$ cat src/rtl/ddr_burst_pkg.sv
// Shared definitions for the DDR burst controller.
// Holds the FSM state encoding, the MIG command codes, the per-command address
// step and the burst length width.
package ddr_burst_pkg;

    typedef enum logic [2:0] {
        StIdle        = 3'd0,
        StMemRead     = 3'd1,
        StMemWrite    = 3'd2,
        StMemReadEnd  = 3'd3,
        StMemWriteEnd = 3'd4
    } state_e;

    localparam logic [2:0]  APP_CMD_WR = 3'b000;
    localparam logic [2:0]  APP_CMD_RD = 3'b001;
    localparam int unsigned ADDR_STEP  = 8;
    localparam int unsigned LEN_WIDTH  = 10;

endpackage

$ cat src/rtl/ddr_burst_ctrl_if.sv
// MIG native application interface bundle.
// master: controller side (drives command and write data, receives ready/read data).
// slave:  memory controller side.
//   app_addr/app_cmd/app_en/app_rdy             command channel
//   app_wdf_data/app_wdf_wren/app_wdf_end/_rdy  write data channel
//   app_rd_data/app_rd_data_valid               read data channel
interface ddr_burst_ctrl_if #(
    parameter int unsigned DDR_DATA_WIDTH = 128,
    parameter int unsigned DDR_ADDR_WIDTH = 28
);
    logic [DDR_ADDR_WIDTH-1:0] app_addr;
    logic [2:0]                app_cmd;
    logic                      app_en;
    logic                      app_rdy;
    logic [DDR_DATA_WIDTH-1:0] app_wdf_data;
    logic                      app_wdf_wren;
    logic                      app_wdf_end;
    logic                      app_wdf_rdy;
    logic [DDR_DATA_WIDTH-1:0] app_rd_data;
    logic                      app_rd_data_valid;

    modport master (
        output app_addr, app_cmd, app_en, app_wdf_data, app_wdf_wren, app_wdf_end,
        input  app_rdy, app_wdf_rdy, app_rd_data, app_rd_data_valid
    );

    modport slave (
        input  app_addr, app_cmd, app_en, app_wdf_data, app_wdf_wren, app_wdf_end,
        output app_rdy, app_wdf_rdy, app_rd_data, app_rd_data_valid
    );
endinterface

$ cat src/rtl/ddr_wdata_hold.sv
// One-entry write data hold register between the user write port and the MIG
// write data channel.
//   clk_i, rst_i : clock, asynchronous active-high reset
//   load_i       : capture data_i (only asserted while empty)
//   data_i       : incoming write beat
//   pop_i        : entry consumed downstream
//   valid_o      : entry occupied
//   data_o       : held beat
module ddr_wdata_hold
    import ddr_burst_pkg::*;
#(
    parameter int unsigned Width = 128
) (
    input  logic             clk_i,
    input  logic             rst_i,
    input  logic             load_i,
    input  logic [Width-1:0] data_i,
    input  logic             pop_i,
    output logic             valid_o,
    output logic [Width-1:0] data_o
);
    logic             valid_q, valid_d;
    logic [Width-1:0] data_q, data_d;

    always_comb begin
        valid_d = valid_q;
        data_d  = data_q;
        if (load_i) begin
            valid_d = 1'b1;
            data_d  = data_i;
        end else if (pop_i) begin
            valid_d = 1'b0;
        end
    end

    always_ff @(posedge clk_i or posedge rst_i) begin
        if (rst_i) begin
            valid_q <= 1'b0;
            data_q  <= '0;
        end else begin
            valid_q <= valid_d;
            data_q  <= data_d;
        end
    end

    assign valid_o = valid_q;
    assign data_o  = data_q;
endmodule

$ cat src/rtl/ddr_burst_ctrl.sv
// Burst controller bridging a simple read/write burst user port onto the MIG
// native application interface. One command per beat, address +8 per command.
// Ports:
//   mem_clk, rst                    clock, asynchronous active-high reset
//   init_calib_complete             bursts are only granted once high
//   rd_/wr_burst_req/_len/_addr     level requests, held until the finish pulse
//   rd_burst_data_valid/_data       read beats, one cycle after the MIG
//   rd_/wr_burst_finish             one-cycle completion pulses
//   wr_burst_data_req/wr_burst_data next write beat request; data one cycle later
//   app                             MIG application interface (master side)
// Build option: define DDR_BURST_RD_PRIORITY_EN to grant reads over writes when
// both are requested; by default writes win.
module ddr_burst_ctrl
    import ddr_burst_pkg::*;
#(
    parameter int unsigned DDR_DATA_WIDTH = 128,
    parameter int unsigned DDR_ADDR_WIDTH = 28
) (
    input  logic                      mem_clk,
    input  logic                      rst,
    input  logic                      init_calib_complete,
    input  logic                      rd_burst_req,
    input  logic                      wr_burst_req,
    input  logic [LEN_WIDTH-1:0]      rd_burst_len,
    input  logic [LEN_WIDTH-1:0]      wr_burst_len,
    input  logic [DDR_ADDR_WIDTH-1:0] rd_burst_addr,
    input  logic [DDR_ADDR_WIDTH-1:0] wr_burst_addr,
    output logic                      rd_burst_data_valid,
    output logic [DDR_DATA_WIDTH-1:0] rd_burst_data,
    output logic                      rd_burst_finish,
    output logic                      wr_burst_data_req,
    input  logic [DDR_DATA_WIDTH-1:0] wr_burst_data,
    output logic                      wr_burst_finish,
    ddr_burst_ctrl_if.master          app
);
    state_e                    state_q, state_d;
    logic [DDR_ADDR_WIDTH-1:0] addr_q, addr_d;
    logic [LEN_WIDTH-1:0]      len_q, len_d;
    logic [LEN_WIDTH-1:0]      cmd_cnt_q, cmd_cnt_d;   // accepted commands
    logic [LEN_WIDTH-1:0]      xfer_cnt_q, xfer_cnt_d; // read beats in / write beats out
    logic [LEN_WIDTH-1:0]      req_cnt_q, req_cnt_d;   // write data requests issued
    logic                      req_inflight_q, req_inflight_d;
    logic                      rd_valid_q;
    logic [DDR_DATA_WIDTH-1:0] rd_data_q;

    logic                      grant_rd, grant_wr;
    logic                      cmd_active, cmd_fire, rd_beat, data_req, wdf_fire;
    logic                      hold_valid;
    logic [DDR_DATA_WIDTH-1:0] hold_data;

`ifdef DDR_BURST_RD_PRIORITY_EN
    assign grant_rd = init_calib_complete & rd_burst_req;
    assign grant_wr = init_calib_complete & wr_burst_req & ~rd_burst_req;
`else
    assign grant_wr = init_calib_complete & wr_burst_req;
    assign grant_rd = init_calib_complete & rd_burst_req & ~wr_burst_req;
`endif

    assign cmd_active = ((state_q == StMemRead) || (state_q == StMemWrite)) &&
                        (cmd_cnt_q < len_q);
    assign cmd_fire   = cmd_active & app.app_rdy;
    assign rd_beat    = (state_q == StMemRead) && app.app_rd_data_valid && (xfer_cnt_q < len_q);
    // Next beat is requested only once the previous one has landed and drained.
    assign data_req   = (state_q == StMemWrite) && !hold_valid && !req_inflight_q &&
                        (req_cnt_q < len_q);
    assign wdf_fire   = hold_valid & app.app_wdf_rdy;

    always_comb begin
        state_d        = state_q;
        addr_d         = addr_q;
        len_d          = len_q;
        cmd_cnt_d      = cmd_cnt_q;
        xfer_cnt_d     = xfer_cnt_q;
        req_cnt_d      = req_cnt_q;
        req_inflight_d = 1'b0;
        case (state_q)
            StIdle: begin
                if (grant_wr || grant_rd) begin
                    state_d    = grant_wr ? StMemWrite : StMemRead;
                    addr_d     = grant_wr ? wr_burst_addr : rd_burst_addr;
                    len_d      = grant_wr ? wr_burst_len : rd_burst_len;
                    cmd_cnt_d  = '0;
                    xfer_cnt_d = '0;
                    req_cnt_d  = '0;
                end
            end
            StMemRead, StMemWrite: begin
                if (cmd_fire) begin
                    addr_d    = addr_q + DDR_ADDR_WIDTH'(ADDR_STEP);
                    cmd_cnt_d = cmd_cnt_q + 1'b1;
                end
                if (rd_beat || ((state_q == StMemWrite) && wdf_fire)) begin
                    xfer_cnt_d = xfer_cnt_q + 1'b1;
                end
                if (data_req) begin
                    req_cnt_d = req_cnt_q + 1'b1;
                end
                req_inflight_d = data_req;
                if ((cmd_cnt_q == len_q) && (xfer_cnt_q == len_q)) begin
                    state_d = (state_q == StMemRead) ? StMemReadEnd : StMemWriteEnd;
                end
            end
            default: state_d = StIdle;
        endcase
    end

    always_ff @(posedge mem_clk or posedge rst) begin
        if (rst) begin
            state_q        <= StIdle;
            addr_q         <= '0;
            len_q          <= '0;
            cmd_cnt_q      <= '0;
            xfer_cnt_q     <= '0;
            req_cnt_q      <= '0;
            req_inflight_q <= 1'b0;
            rd_valid_q     <= 1'b0;
            rd_data_q      <= '0;
        end else begin
            state_q        <= state_d;
            addr_q         <= addr_d;
            len_q          <= len_d;
            cmd_cnt_q      <= cmd_cnt_d;
            xfer_cnt_q     <= xfer_cnt_d;
            req_cnt_q      <= req_cnt_d;
            req_inflight_q <= req_inflight_d;
            rd_valid_q     <= rd_beat;
            if (rd_beat) begin
                rd_data_q <= app.app_rd_data;
            end
        end
    end

    // Data arrives on the cycle after a request, so the request flag is the load strobe.
    ddr_wdata_hold #(
        .Width (DDR_DATA_WIDTH)
    ) u_wdata_hold (
        .clk_i   (mem_clk),
        .rst_i   (rst),
        .load_i  (req_inflight_q),
        .data_i  (wr_burst_data),
        .pop_i   (wdf_fire),
        .valid_o (hold_valid),
        .data_o  (hold_data)
    );

    assign app.app_en       = cmd_active;
    assign app.app_addr     = addr_q;
    assign app.app_cmd      = (state_q == StMemRead) ? APP_CMD_RD : APP_CMD_WR;
    assign app.app_wdf_wren = hold_valid;
    assign app.app_wdf_end  = hold_valid;
    assign app.app_wdf_data = hold_data;

    assign rd_burst_data_valid = rd_valid_q;
    assign rd_burst_data       = rd_data_q;
    assign rd_burst_finish     = (state_q == StMemReadEnd);
    assign wr_burst_finish     = (state_q == StMemWriteEnd);
    assign wr_burst_data_req   = data_req;
endmodule

$ cat src/flat_wrapper.sv
// flat-port wrapper written by rule: the top's interface ports become plain ports
module ddr_burst_ctrl_flat import ddr_burst_pkg::*;
#(
    parameter int unsigned DDR_DATA_WIDTH = 128,
    parameter int unsigned DDR_ADDR_WIDTH = 28
)
  (mem_clk, rst, init_calib_complete, rd_burst_req, wr_burst_req, rd_burst_len, wr_burst_len, rd_burst_addr, wr_burst_addr, rd_burst_data_valid, rd_burst_data, rd_burst_finish, wr_burst_data_req, wr_burst_data, wr_burst_finish, app_app_addr, app_app_cmd, app_app_en, app_app_wdf_data, app_app_wdf_wren, app_app_wdf_end, app_app_rdy, app_app_wdf_rdy, app_app_rd_data, app_app_rd_data_valid);
  ddr_burst_ctrl_if #(.DDR_DATA_WIDTH(DDR_DATA_WIDTH), .DDR_ADDR_WIDTH(DDR_ADDR_WIDTH)) app_i ();
  input  logic mem_clk;
  input  logic rst;
  input  logic init_calib_complete;
  input  logic rd_burst_req;
  input  logic wr_burst_req;
  input  logic [LEN_WIDTH-1:0] rd_burst_len;
  input  logic [LEN_WIDTH-1:0] wr_burst_len;
  input  logic [DDR_ADDR_WIDTH-1:0] rd_burst_addr;
  input  logic [DDR_ADDR_WIDTH-1:0] wr_burst_addr;
  output logic rd_burst_data_valid;
  output logic [DDR_DATA_WIDTH-1:0] rd_burst_data;
  output logic rd_burst_finish;
  output logic wr_burst_data_req;
  input  logic [DDR_DATA_WIDTH-1:0] wr_burst_data;
  output logic wr_burst_finish;
  output wire logic [$bits(app_i.app_addr)-1:0] app_app_addr;
  output wire logic [$bits(app_i.app_cmd)-1:0] app_app_cmd;
  output wire logic [$bits(app_i.app_en)-1:0] app_app_en;
  output wire logic [$bits(app_i.app_wdf_data)-1:0] app_app_wdf_data;
  output wire logic [$bits(app_i.app_wdf_wren)-1:0] app_app_wdf_wren;
  output wire logic [$bits(app_i.app_wdf_end)-1:0] app_app_wdf_end;
  input wire logic [$bits(app_i.app_rdy)-1:0] app_app_rdy;
  input wire logic [$bits(app_i.app_wdf_rdy)-1:0] app_app_wdf_rdy;
  input wire logic [$bits(app_i.app_rd_data)-1:0] app_app_rd_data;
  input wire logic [$bits(app_i.app_rd_data_valid)-1:0] app_app_rd_data_valid;
  assign app_app_addr = app_i.app_addr;
  assign app_app_cmd = app_i.app_cmd;
  assign app_app_en = app_i.app_en;
  assign app_app_wdf_data = app_i.app_wdf_data;
  assign app_app_wdf_wren = app_i.app_wdf_wren;
  assign app_app_wdf_end = app_i.app_wdf_end;
  assign app_i.app_rdy = app_app_rdy;
  assign app_i.app_wdf_rdy = app_app_wdf_rdy;
  assign app_i.app_rd_data = app_app_rd_data;
  assign app_i.app_rd_data_valid = app_app_rd_data_valid;
  ddr_burst_ctrl #(.DDR_DATA_WIDTH(DDR_DATA_WIDTH), .DDR_ADDR_WIDTH(DDR_ADDR_WIDTH)) u_core (.mem_clk(mem_clk), .rst(rst), .init_calib_complete(init_calib_complete), .rd_burst_req(rd_burst_req), .wr_burst_req(wr_burst_req), .rd_burst_len(rd_burst_len), .wr_burst_len(wr_burst_len), .rd_burst_addr(rd_burst_addr), .wr_burst_addr(wr_burst_addr), .rd_burst_data_valid(rd_burst_data_valid), .rd_burst_data(rd_burst_data), .rd_burst_finish(rd_burst_finish), .wr_burst_data_req(wr_burst_data_req), .wr_burst_data(wr_burst_data), .wr_burst_finish(wr_burst_finish), .app(app_i));
endmodule
$ cat config.mk
export PLATFORM = ihp-sg13g2
export DESIGN_NAME = ddr_burst_ctrl_flat
export DESIGN_NICKNAME = d
export VERILOG_FILES = /design/src/rtl/ddr_burst_pkg.sv /design/src/rtl/ddr_burst_ctrl_if.sv /design/src/rtl/ddr_wdata_hold.sv /design/src/rtl/ddr_burst_ctrl.sv /design/src/flat_wrapper.sv
export SDC_FILE = /design/constraint.sdc
export NUM_CORES = 1
export LEC_CHECK = 0
export BUFFER_PORTS_ARGS = -buffer_cell sg13g2_buf_4
export CAP_MARGIN = 10
export CORE_MARGIN = 20
export CORE_UTILIZATION = 45
export CTS_CLUSTER_SIZE = 4
export DETAILED_ROUTE_END_ITERATION = 10
export PLACE_DENSITY = 0.75
export SLEW_MARGIN = 5
export SYNTH_ARGS = -nofsm -noshare
export SYNTH_HDL_FRONTEND = slang
export SYNTH_SLANG_ARGS = --single-unit
$ cat constraint.sdc
create_clock -name mem_clk -period 17.8 [get_ports mem_clk]
set_input_delay 1.78 -clock mem_clk [delete_from_list [all_inputs] [get_ports mem_clk]]
set_output_delay 1.78 -clock mem_clk [all_outputs]
set_load 0.05 [all_outputs]
After elaboration in Yosys (flattened, before gate mapping) --
Cells that the tools add are included.
Word-level totals: bits of input ports 340, register bits 330, output and inout port bits 294, word-level logic and storage cells 78
Operators by class: $lt $le $gt $ge 3, equality and inequality tests 11, bitwise operators 6, mux-type cells 21, add/subtract/negate cells 4, reductions and logical operators 22
Operator list (count):
- two-way mux 28 bit | 3
- one-hot mux 10 bit (2 select lines) | 3
- one-hot mux 28 bit (2 select lines) | 1
- two-way mux 10 bit | 5
- adder 10 x 1 -> 10 bit, second input constant | 3
- less-than comparator 10 bit | 3
- adder 28 x 4 -> 28 bit, second input constant | 1
- equality test 10 bit | 2
- inequality test 2 x 1 -> 1 bit, second input constant | 5
- two-way mux 3 bit | 3
- AND reduction 3 bit | 3
- logical AND 1 bit | 8
- equality test 3 x 2 -> 1 bit, second input constant | 2
- one-hot mux 3 bit (2 select lines) | 1
- AND 1 bit | 5
- two-way mux 1 bit | 4
- AND reduction 2 bit | 2
- nonzero test 2 bit | 2
- equality test 3 x 1 -> 1 bit, second input constant | 1
- equality test 3 bit, second input constant | 1
- zero test 3 bit | 1
- logical OR 1 bit | 3
- zero test 1 bit | 2
- two-way mux 2 bit | 1
- 2 further kinds | 2

Longest topological paths before layout --
Gate-level depths: netlist of run 1.
depth in word-level cells 6, depth in mapped cells 12

Cells and area by module --
A second synthesis of run 1 with hierarchy kept.
Second synthesis, totals: cell total of the unflattened synthesis 1238, area, all modules 27468.9 µm²
Modules (own cells, without submodules):
- ddr_burst_ctrl | area an instance 18175.6 µm², times used 1, sequential area each 9846.7 µm², cells an instance 963
- ddr_wdata_hold | area an instance 9293.4 µm², times used 1, sequential area each 6319.6 µm², cells an instance 275

Worst setup path after synthesis of run 1 --
No wires, ideal clock.
path type flip-flop to output port, from register u_core.u_wdata_hold.valid_q (netlist: u_core.u_wdata_hold.valid_o), to output wr_burst_data_req, stages on the path, launching flop included 8, arrival time 1.068 ns, setup slack 14.952 ns, cell sequence dfrbpq_1 -> nor2_1 -> nand3_1 -> a221oi_1 -> and4_1 -> a21o_1 -> buf_2 -> buf_8
Between the ends: longest elaborated chain between the ends 4
Ends and longest elaborated chain:
- start, declared | line ddr_wdata_hold.sv:22 | logic valid_q, valid_d;
- start signal, assigned | line ddr_wdata_hold.sv:41 | valid_q <= valid_d;
- zero test 1 bit | line ddr_burst_ctrl.sv:64 | assign data_req = (state_q == StMemWrite) && !hold_valid && !req_inflight_q &&
- logical AND 1 bit (3 in a row) | line ddr_burst_ctrl.sv:64
- end, declared | line flat_wrapper.sv:21 | output logic wr_burst_data_req;
No other way between the ends.

Final worst setup path of run 1 --
from register u_core.req_inflight_q, to output wr_burst_data_req
Between the ends: longest elaborated chain between the ends 3
Ends and longest elaborated chain:
- start, declared | line ddr_burst_ctrl.sv:42 | logic req_inflight_q, req_inflight_d;
- start signal, assigned | line ddr_burst_ctrl.sv:125 | req_inflight_q <= req_inflight_d;
- zero test 1 bit | line ddr_burst_ctrl.sv:64
- logical AND 1 bit (2 in a row) | line ddr_burst_ctrl.sv:64
No other way between the ends.

==> results of run 1 <==
[power groups by stage]
stage          combinational (mW)  sequential (mW)  clock [mW]
3_5_place_dp                 1.03             1.44           0
2_1_floorplan               0.344             1.74           0
6_report                     1.03             1.44        1.23
3_3_place_gp                 1.02             1.44           0
5_1_grt                      1.08             1.46        1.26
4_1_cts                      1.03             1.44        1.23
[synth_stat cells (2+ instances only)]
master,number
buf_2,8
nand4_1,14
nand2_1,57
dfrbpq_1,330
a21oi_2,2
buf_4,15
or2_1,3
nand2b_1,28
a22oi_1,18
buf_8,22
nor2_2,2
a221oi_1,5
o21ai_1,72
nand3b_1,5
and3_1,7
mux2_1,278
buf_1,42
xnor2_1,5
a21o_1,13
a21oi_1,56
and4_1,6
nor3_1,11
or4_1,2
nor2_1,41
nand3_1,36
and2_1,25
inv_1,37
nor4_2,5
xor2_1,10
nor2b_1,30
[cell type report]
class	instances	area (sq um)
tie cells	2	14.5
flip-flops and latches	330	16200
fillers	2366	18100
repair buffers	768	10200
clock inverters	1	7.26
clock buffers	113	5100
inverters	37	201
multi-input cells	734	9390
[worst max-delay path by stage]
stage                                     start                         to  slack (ns)  depth (start not counted)
after floorplan                             rst     u_core.app.app_addr[0]       10.25                          1
after global placement                      rst  u_core.rd_burst_data[102]       14.06                          9
after global routing      u_core.req_inflight_q          wr_burst_data_req       14.09                          6
final                     u_core.req_inflight_q          wr_burst_data_req       14.25                          6
after detailed placement                    rst   u_core.rd_burst_data[99]       13.99                          9
after CTS                 u_core.req_inflight_q          wr_burst_data_req       14.24                          6
[routing by layer]
metal | share of wire | wire [um] | vias to the layer above
Metal1 | - | - | 6021
Metal3 | 0.48 | 38300 | 203
Metal4 | 0.014 | 1130 | 4
Metal5 | 0.00016 | 13 | -
Metal2 | 0.51 | 40300 | 5947
[placed cells by master, fill, tap and decap left out, types with 18 or more instances in the layout]
cell      instances
mux2_1          278
nand3_1          36
a21oi_1          56
buf_4           631
nand2_1          57
nor2b_1          30
dfrbpq_1        330
inv_1            37
nand2b_1         28
o21ai_1          72
buf_16          112
a22oi_1          18
buf_1           137
and2_1           25
nor2_1           41
[metrics by stage]
step	std cells	total power, mW	instance area (sq um)
after floorplan	1191	2.09	26900
after global placement	1871	2.46	35900
after detailed placement	1871	2.47	35900
after CTS	1985	3.71	41000
after global routing	1985	3.80	41000
final	1985	3.71	41000
[worst max-delay path, stage by stage (launching register included)]
cell and delay (ns):
dfrbpq_1 0.31, nor2_1 0.13, nand3_1 0.17, a221oi_1 0.14
and4_1 0.22, a21o_1 0.21, buf_4 0.19
[flip-flops by register name, summed over array words and instances (netlist names)]
signal and flops:
u_core.u_wdata_hold.valid_o 1, u_core.req_cnt_q 10, u_core.cmd_cnt_q 10, u_core.u_wdata_hold.data_o 128, u_core.app.app_addr 28, u_core.xfer_cnt_q 10, u_core.req_inflight_q 1, u_core.rd_burst_data_valid 1
u_core.len_q 10, u_core.state_q 3, u_core.rd_burst_data 128
[kinds of logic (layout without fill, tap and decap cells)]
family / after synthesis / count (layout) / share of synthesized area
flops: 330 / 330 / 0.600
other cells: 1 / 2 / 0.000270
mux: 278 / 278 / 0.187
simple gates: 275 / 275 / 0.0932
xor+xnor: 15 / 15 / 0.00809
compound gates: 166 / 166 / 0.0603
buf+inv: 125 / 919 / 0.0505
==> metrics.md, run 1 <==
| Metric | Value |
|---|---|
| Worst slew pin tran | `0.531 ns` |
| Metal4 usage | `0.000642` |
| Initial antenna violation count | `0` |
| Largest net degree at the start of global routing | `17` |
| Hold Path Sink | `u_core.state_q[1]` |
| Logic pwr share | `0.279` |
| Worst-Skew Late Latency | `0.41 ns` |
| Post-CTS Resized | `0` |
| Ys flop type | `dfrbpq_1` |
| Setup repair bufs after CTS | `0` |
| Port-buffer cells | `631` |
| Mapped Cells | `1190` |
| Clock power frac | `0.333` |
| Antenna Cells | `0` |
| Remaining DRCs | `0` |
| Final setup fails | `0` |
| Hold Path Class | `reg2reg` |
| GPL Wtd Cong | `0.683` |
| R2r worst-path depth | `10` |
| Metal2 Use GR | `0.298` |
| Vias in the first global route | `12700` |
| Worst vdd ir | `0.00101 V` |
| GR Layer Usage Metal3 | `0.213` |
| Status | `finished with violations` |
| Leakage power | `1610 nW` |
| Pre-antenna DRT Iters | `4` |
| RSZ-0062 raised after global routing | `no` |
| Drt total wl | `79800 um` |
| Reg2reg setup slack | `15.08 ns` |
| Chip height | `285 um` |
| Worst Path Arrival | `1.77 ns` |
| TNS Setup | `0 ns` |
| Die width | `285 um` |
| Drt initial violations | `698` |
| Worst endpoint required time | `16.02 ns` |
| Post-layout min period | `3.55 ns` |
| Remaining antenna violation count after routing | `0` |
| Synth area leader | `dfrbpq_1` |
| Sw Pwr | `1.04 mW` |
| Sequential-to-total area share from yosys stat | `0.600` |
| Num CTS Buffers | `100` |
| H-Tree Depth | `4` |
| Root buf cell | `buf_8` |
| WL/cell | `40.2 um` |
| Slew Limit Headroom | `0.788` |
| Pins over their fanout limit | `1` |
| Worst setup margin | `14.25 ns` |
| Period utilization | `0.200` |
| CP Launch Type | `register` |
| FF-to-FF Start | `u_core.len_q[9]` |
| Max Clock Skew | `0.0110 ns` |
| Max Clk Rate | `281 MHz` |
| Max-Cap Viols | `0` |
| Crit-path max FO | `8` |
| Fraction of layout instances using a drive strength above 1 | `0.380` |
| Fin Hold WS | `0.290 ns` |
| Cell Pwr Density | `90.3 nW/um^2` |
| CTS tree | `done` |
| Distinct cells, synth | `35` |
| Share of the synthesized area in the top cell type | `0.600` |
| Final core occ | `0.694` |
| Ports | `634` |
| Most Used Layer, Global Route | `Metal2` |
| Sw Share | `0.281` |
| Hold Crit Start | `u_core.state_q[2]` |
| Area contributors post-synth | `dfrbpq_1 60%, mux2_1 19%, o21ai_1 2.4%` |
| Setup crit end kind | `output pin` |
| Global-route wire length before repair | `112000 um` |
| Failing checks | `fanout limit` |
| Mapped cell area | `26900 sq um` |
| Total track usage | `0.126` |
| CORE AREA | `59100 sq um` |
| Seq pwr share | `0.388` |
| Clock Path Buffers | `3` |
| Clock Sinks | `330` |
| Gr ovfl total | `0` |
| Hold Buf Count CTS | `0` |
| Synth Register Bits | `330` |
| CTS clk-pin slew, worst paths | `0.02 ns` |
| Setup WS pre-CTS | `13.99 ns` |
| Endpoints failing hold | `0` |
| DIE AREA | `81000 sq um` |
| Int Power | `2.66 mW` |
| Rows | `64` |
| Via Count | `12200` |
| Layout net count | `2313` |
| N_taps | `0` |
| Initial Utilization | `0.456` |
| Reg-to-Reg End | `u_core.rd_burst_data[62]` |
| Post-Syn Area per Cell | `22.6 sq um` |
| Via density per instance | `6.13` |
| Max Slew Vio Count | `0` |
| HPWL after DPL | `65100 um` |
| Critical path class | `reg2out` |
| Hold Path Depth | `1` |
| P&R area growth vs syn | `52.4%` |
| Synth warn | `1` |
Note: power is estimated with default switching activity, not from simulation.
==> run 2: changes to the inputs <==
==> constraint.sdc (replaced) <==
create_clock -name mem_clk -period 3.5 [get_ports mem_clk]
set_input_delay 0.35 -clock mem_clk [delete_from_list [all_inputs] [get_ports mem_clk]]
set_output_delay 0.35 -clock mem_clk [all_outputs]
set_load 0.05 [all_outputs]
==> run 2 against run 1 <==
Net effect: via count increased by 1.3%; sequential share of layout area about the same; the flow still finishes with violations (fanout limit); clock power grew to 5.1 times the previous value; register-to-register slack worse by 14 ns; sequential power grew to 5.1 times the previous value; core utilization hardly changed; first-iteration DRC count up 16%.
==> metrics.md, run 2 (synthesis results as in run 1) <==
| Metric | Value |
|---|---|
| DIE AREA | `81000 sq um` |
| Slew Limit Headroom | `0.852` |
| CP Launch Type | `register` |
| Max Clk Rate | `445 MHz` |
| Hold Path Class | `in2reg` |
| Clock Path Buffers | `3` |
| Post-layout min period | `2.25 ns` |
| Largest net degree at the start of global routing | `17` |
| H-Tree Depth | `4` |
| Root buf cell | `buf_8` |
| Hold Buf Count CTS | `0` |
| Worst Path Arrival | `1.90 ns` |
| Global-route wire length before repair | `115000 um` |
| GPL Wtd Cong | `0.670` |
| Remaining DRCs | `0` |
| Setup crit end kind | `output pin` |
| CTS clk-pin slew, worst paths | `0.02 ns` |
| Worst vdd ir | `0.00852 V` |
| Port-buffer cells | `631` |
| Setup WS pre-CTS | `1.32 ns` |
| Most common cell after layout, fill and taps aside | `buf_4` |
| Leakage power | `1620 nW` |
| Cell Pwr Density | `459 nW/um^2` |
| Drt initial violations | `809` |
| Layout net count | `2315` |
| Reg area | `16200 sq um` |
| Max Slew Vio Count | `0` |
| Max Clock Skew | `0.0139 ns` |
| Via Count | `12300` |
| Num CTS Buffers | `100` |
| Gr ovfl total | `0` |
| Period utilization | `0.643` |
| Clock Sinks | `330` |
| Rows | `64` |
| Critical path class | `reg2out` |
| Post-CTS Resized | `0` |
| Crit-path max FO | `8` |
| Max-Cap Viols | `0` |
| Pins over their fanout limit | `1` |
| TNS Setup | `0 ns` |
| Endpoints failing hold | `0` |
| Ports | `634` |
| P&R area growth vs syn | `52.5%` |
| Worst endpoint required time | `3.15 ns` |
| Most frequent cells in the layout | `632 x buf_4, 330 x dfrbpq_1, 278 x mux2_1, 135 x buf_1, 112 x buf_16` |
| Vias in the first global route | `13000` |
| HPWL after DPL | `66700 um` |
| Pre-antenna DRT Iters | `4` |
| Total track usage | `0.129` |
| Die width | `285 um` |
| Via density per instance | `6.21` |
| Worst slew pin tran | `0.371 ns` |
| Chip height | `285 um` |
| Initial Utilization | `0.456` |
| Drt total wl | `82000 um` |
| Multi-input gate area | `9390 sq um` |
| Final setup fails | `0` |
| Post-Layout Cell Count | `1987` |
| Initial antenna violation count | `0` |
| Placed Cells incl. Taps | `1873` |
| Failing checks | `fanout limit` |
| Setup repair bufs after CTS | `0` |
| Worst setup margin | `1.25 ns` |
| Antenna Cells | `0` |
| Tot Pwr | `18.9 mW` |
| N_taps | `0` |
| Status | `finished with violations` |
| FILL cells | `2342` |
| Remaining antenna violation count after routing | `0` |
| WL/cell | `41.3 um` |
| RSZ-0062 raised after global routing | `no` |
| CORE AREA | `59100 sq um` |
| CTS tree | `done` |
| Worst-Skew Late Latency | `0.40 ns` |
| Fraction of layout instances using a drive strength above 1 | `0.382` |
run 2: changes by cell type in the layout (fill, tap and decap cells not counted):
| cell | delta |
|---|---|
| buf_2 | +3 |
| inv_1 | -1 |
| buf_1 | -2 |
| buf_4 | +1 |
| inv_2 | +1 |
run 2: per-stage QoR:
step | util | instance area (sq um) | hold WS (ns)
2_1_floorplan | - | 26900 | 0.261
3_3_place_gp | 0.608 | 36000 | 0.273
3_5_place_dp | 0.608 | 36000 | 0.280
4_1_cts | 0.695 | 41100 | 0.0767
5_1_grt | 0.695 | 41100 | 0.0694
6_report | 0.695 | 41100 | 0.140
run 2: final cells by class:
class,instances,area share
multi-input combinational,734,0.229
timing repair buffer,770,0.248
clock inverter,1,0.000177
sequential,330,0.394
tie,2,0.000353
clock buffer,113,0.124
inverter,37,0.00495
run 2: worst max-delay path, stage by stage, from the launching register on:
cell and delay, ns:
dfrbpq_1 0.19, buf_1 0.15, nor2_1 0.16, nand3_1 0.22, a221oi_1 0.15, and4_1 0.21
a21o_1 0.23, buf_4 0.19
run 2: layer usage:
layer,GRT usage,routed length [um]
Metal3,0.213,38200
Metal4,0.00139,1630
Metal2,0.314,42100
Metal5,0,46
run 2: power breakdown:
group | internal, mW | switching [mW]
sequential | 6.73 | 0.592
combinational | 2.18 | 3.10
clock | 4.64 | 1.62
total | 13.6 | 5.31
run 2: path summary, 6_finish.rpt:
path | startpoint | to | slack [ns] | cells past startpoint
worst max-delay path | u_core.state_q[0] | wr_burst_data_req | 1.25 | 7
worst min-delay path | wr_burst_data[50] | u_core.u_wdata_hold.data_o[50] | 0.14 | 2
worst max register to register | u_core.len_q[8] | u_core.rd_burst_data[85] | 1.29 | 9
worst min register to register | u_core.state_q[2] | u_core.state_q[1] | 0.29 | 1
max in group asynchronous | rst | u_core.app.app_addr[24] | 2.20 | 7
min in group asynchronous | rst | u_core.u_wdata_hold.data_o[123] | 0.22 | 2
==> run 3: changes to the inputs <==
--- a/config.mk
+++ b/config.mk
@@ -11,7 +11,7 @@
 export CORE_UTILIZATION = 45
 export CTS_CLUSTER_SIZE = 4
 export DETAILED_ROUTE_END_ITERATION = 10
-export PLACE_DENSITY = 0.75
+export PLACE_DENSITY = 0.78
 export SLEW_MARGIN = 5
 export SYNTH_ARGS = -nofsm -noshare
 export SYNTH_HDL_FRONTEND = slang
==> constraint.sdc (replaced) <==
create_clock -name mem_clk -period 1.97 [get_ports mem_clk]
set_input_delay 0.197 -clock mem_clk [delete_from_list [all_inputs] [get_ports mem_clk]]
set_output_delay 0.197 -clock mem_clk [all_outputs]
set_load 0.05 [all_outputs]
==> run 3 against run 2 <==
Net effect: the run still ends with fanout limit unresolved; register-to-register slack lost 1.2 ns; combinational power grew 95%; highest routed layer unchanged; design area is 11% higher; global-route usage is 4.2 points higher; flip-flop and latch count unchanged; critical path type unchanged; core utilization is 7.7 points higher.
==> metrics.md, run 3 (synthesis results as in run 1) <==
| Metric | Value |
|---|---|
| WL/cell | `47.8 um` |
| Leakage power | `1490 nW` |
| WL Metal2 | `53900 um` |
| Root buf cell | `buf_8` |
| Crit-path max FO | `8` |
| Num CTS Buffers | `100` |
| Total track usage | `0.171` |
| Worst endpoint required time | `1.77 ns` |
| Rows | `64` |
| Largest net degree at the start of global routing | `17` |
| Drt total wl | `108000 um` |
| Ports | `634` |
| Vias in the first global route | `15100` |
| Setup crit end kind | `output pin` |
| CP Launch Type | `register` |
| Final instance area | `45600 sq um` |
| Drt initial violations | `1366` |
| Tot Pwr | `35.0 mW` |
| HPWL after DPL | `65300 um` |
| Clock Sinks | `330` |
| CTS tree | `done` |
| Die width | `285 um` |
| DIE AREA | `81000 sq um` |
| RSZ-0062 raised after global routing | `no` |
| Post-layout min period | `1.86 ns` |
| Max Slew Vio Count | `0` |
| Failing checks | `fanout limit` |
| P&R area growth vs syn | `69.4%` |
| Pins over their fanout limit | `1` |
| Most common cell after layout, fill and taps aside | `buf_4` |
| Worst vdd ir | `0.0122 V` |
| WL Metal4 | `6880 um` |
| CORE AREA | `59100 sq um` |
| Remaining DRCs | `0` |
| Slowest stage delay, CP | `0.21 ns` |
| Layout net count | `2597` |
| Initial antenna violation count | `1` |
| Cell family with most CP delay | `buffers and inverters` |
| Worst-Skew Late Latency | `0.41 ns` |
| Global-route wire length before repair | `149000 um` |
| Fraction of layout instances using a drive strength above 1 | `0.347` |
| Hold Path Class | `in2reg` |
| TNS Setup | `0 ns` |
| N_taps | `0` |
| H-Tree Depth | `4` |
| Status | `finished with violations` |
| Slowest-stage cell, CP | `buf_1` |
| Max Clock Skew | `0.0195 ns` |
| Final setup fails | `0` |
| WL Metal3 | `47700 um` |
| Area after DPL | `36200 sq um` |
| Remaining antenna violation count after routing | `0` |
| Slew Limit Headroom | `0.871` |
| Max-Cap Viols | `0` |
| Gr ovfl total | `0` |
| Via Count | `15300` |
| CTS clk-pin slew, worst paths | `0.02 ns` |
| Worst slew pin tran | `0.323 ns` |
| GPL Wtd Cong | `0.674` |
| Endpoints failing hold | `0` |
| Chip height | `285 um` |
| Pre-antenna DRT Iters | `5` |
| Cell Pwr Density | `767 nW/um^2` |
| Crit path cell chain | `buf_1 > nand3_1 > buf_2 > a221oi_1 > and4_1 > a21o_2 > buf_4` |
| Worst Path Arrival | `1.66 ns` |
| Initial Utilization | `0.456` |
| Most frequent cells in the layout | `633 x buf_4, 329 x dfrbpq_1, 278 x mux2_1, 258 x dlygate4sd3_1, 134 x buf_1` |
| WP buf/inv | `3` |
| Max Clk Rate | `538 MHz` |
| Port-buffer cells | `631` |
| Period utilization | `0.944` |
| Critical path class | `reg2out` |
| Via density per instance | `6.72` |
| Clock Path Buffers | `3` |
run 3: changes by cell type in the layout (fill, tap and decap cells not counted), sizes merged:
| cell | before | now |
|---|---|---|
| buf | 883 | 907 |
| dlygate4sd3 | 0 | 258 |
| antennanp | 0 | 1 |
run 3: timing repair:
item / in CTS / in global routing
pin swaps: 1 / 3
endpoints found under the setup margin: 1 / 2
setup buffers: 1 / 1
hold buffers: 258 / 0
hold endpoints to repair: 258 / 0
resized for setup: 1 / 4
run 3: power breakdown:
part | switching, mW | internal (mW) | total [mW]
sequential | 1.31 | 12.0 | 13.3
combinational | 6.08 | 4.19 | 10.3
clock | 3.19 | 8.26 | 11.4
run 3: stage by stage:
step,instances,util,setup WS [ns],hold WS [ns]
after floorplan,1191,-,0.131,0.261
after global placement,1895,0.613,0.306,0.289
after detailed placement,1895,0.613,0.247,0.289
after CTS,2268,0.771,0.0506,0.0143
after global routing,2270,0.772,0.00705,0.00366
final,2270,0.772,0.111,0.0217
run 3: metal layers:
| metal | up-vias | GRT usage | share of wire |
|---|---|---|---|
| Metal3 | 818 | 0.261 | 0.44 |
| Metal5 | - | 0 | 0.00083 |
| Metal2 | 7822 | 0.424 | 0.50 |
| Metal1 | 6594 | - | - |
| Metal4 | 16 | 0.0181 | 0.063 |
run 3: path summary, 6_finish.rpt:
check	from	end	slack, ns	cells after the start
max	u_core.state_q[1]	wr_burst_data_req	0.11	7
min	rd_burst_len[0]	u_core.len_q[0]	0.02	3
max reg2reg	u_core.len_q[8]	u_core.rd_burst_data[10]	0.14	8
min reg2reg	u_core.state_q[2]	u_core.state_q[1]	0.30	1
max in group asynchronous	rst	u_core.u_wdata_hold.data_o[35]	1.14	5
min in group asynchronous	rst	u_core.rd_burst_data[15]	0.17	3
run 3: layout make-up:
class / count / area (sq um)
Fill cell: 1719 / 13500
Inverter: 37 / 207
Sequential cell: 330 / 16200
Clock inverter: 1 / 7.26
Timing Repair Buffer: 1052 / 14700
Tie cell: 2 / 14.5
Clock buffer: 113 / 5100
Multi-Input combinational cell: 734 / 9400
Antenna cell: 1 / 5.44
run 3: worst min-delay path, delay by kind of cell:
kind | cells | cell delay (ns)
buffers and inverters | 1 | 0.06
AO/OA/AOI/OAI | 2 | 0.13
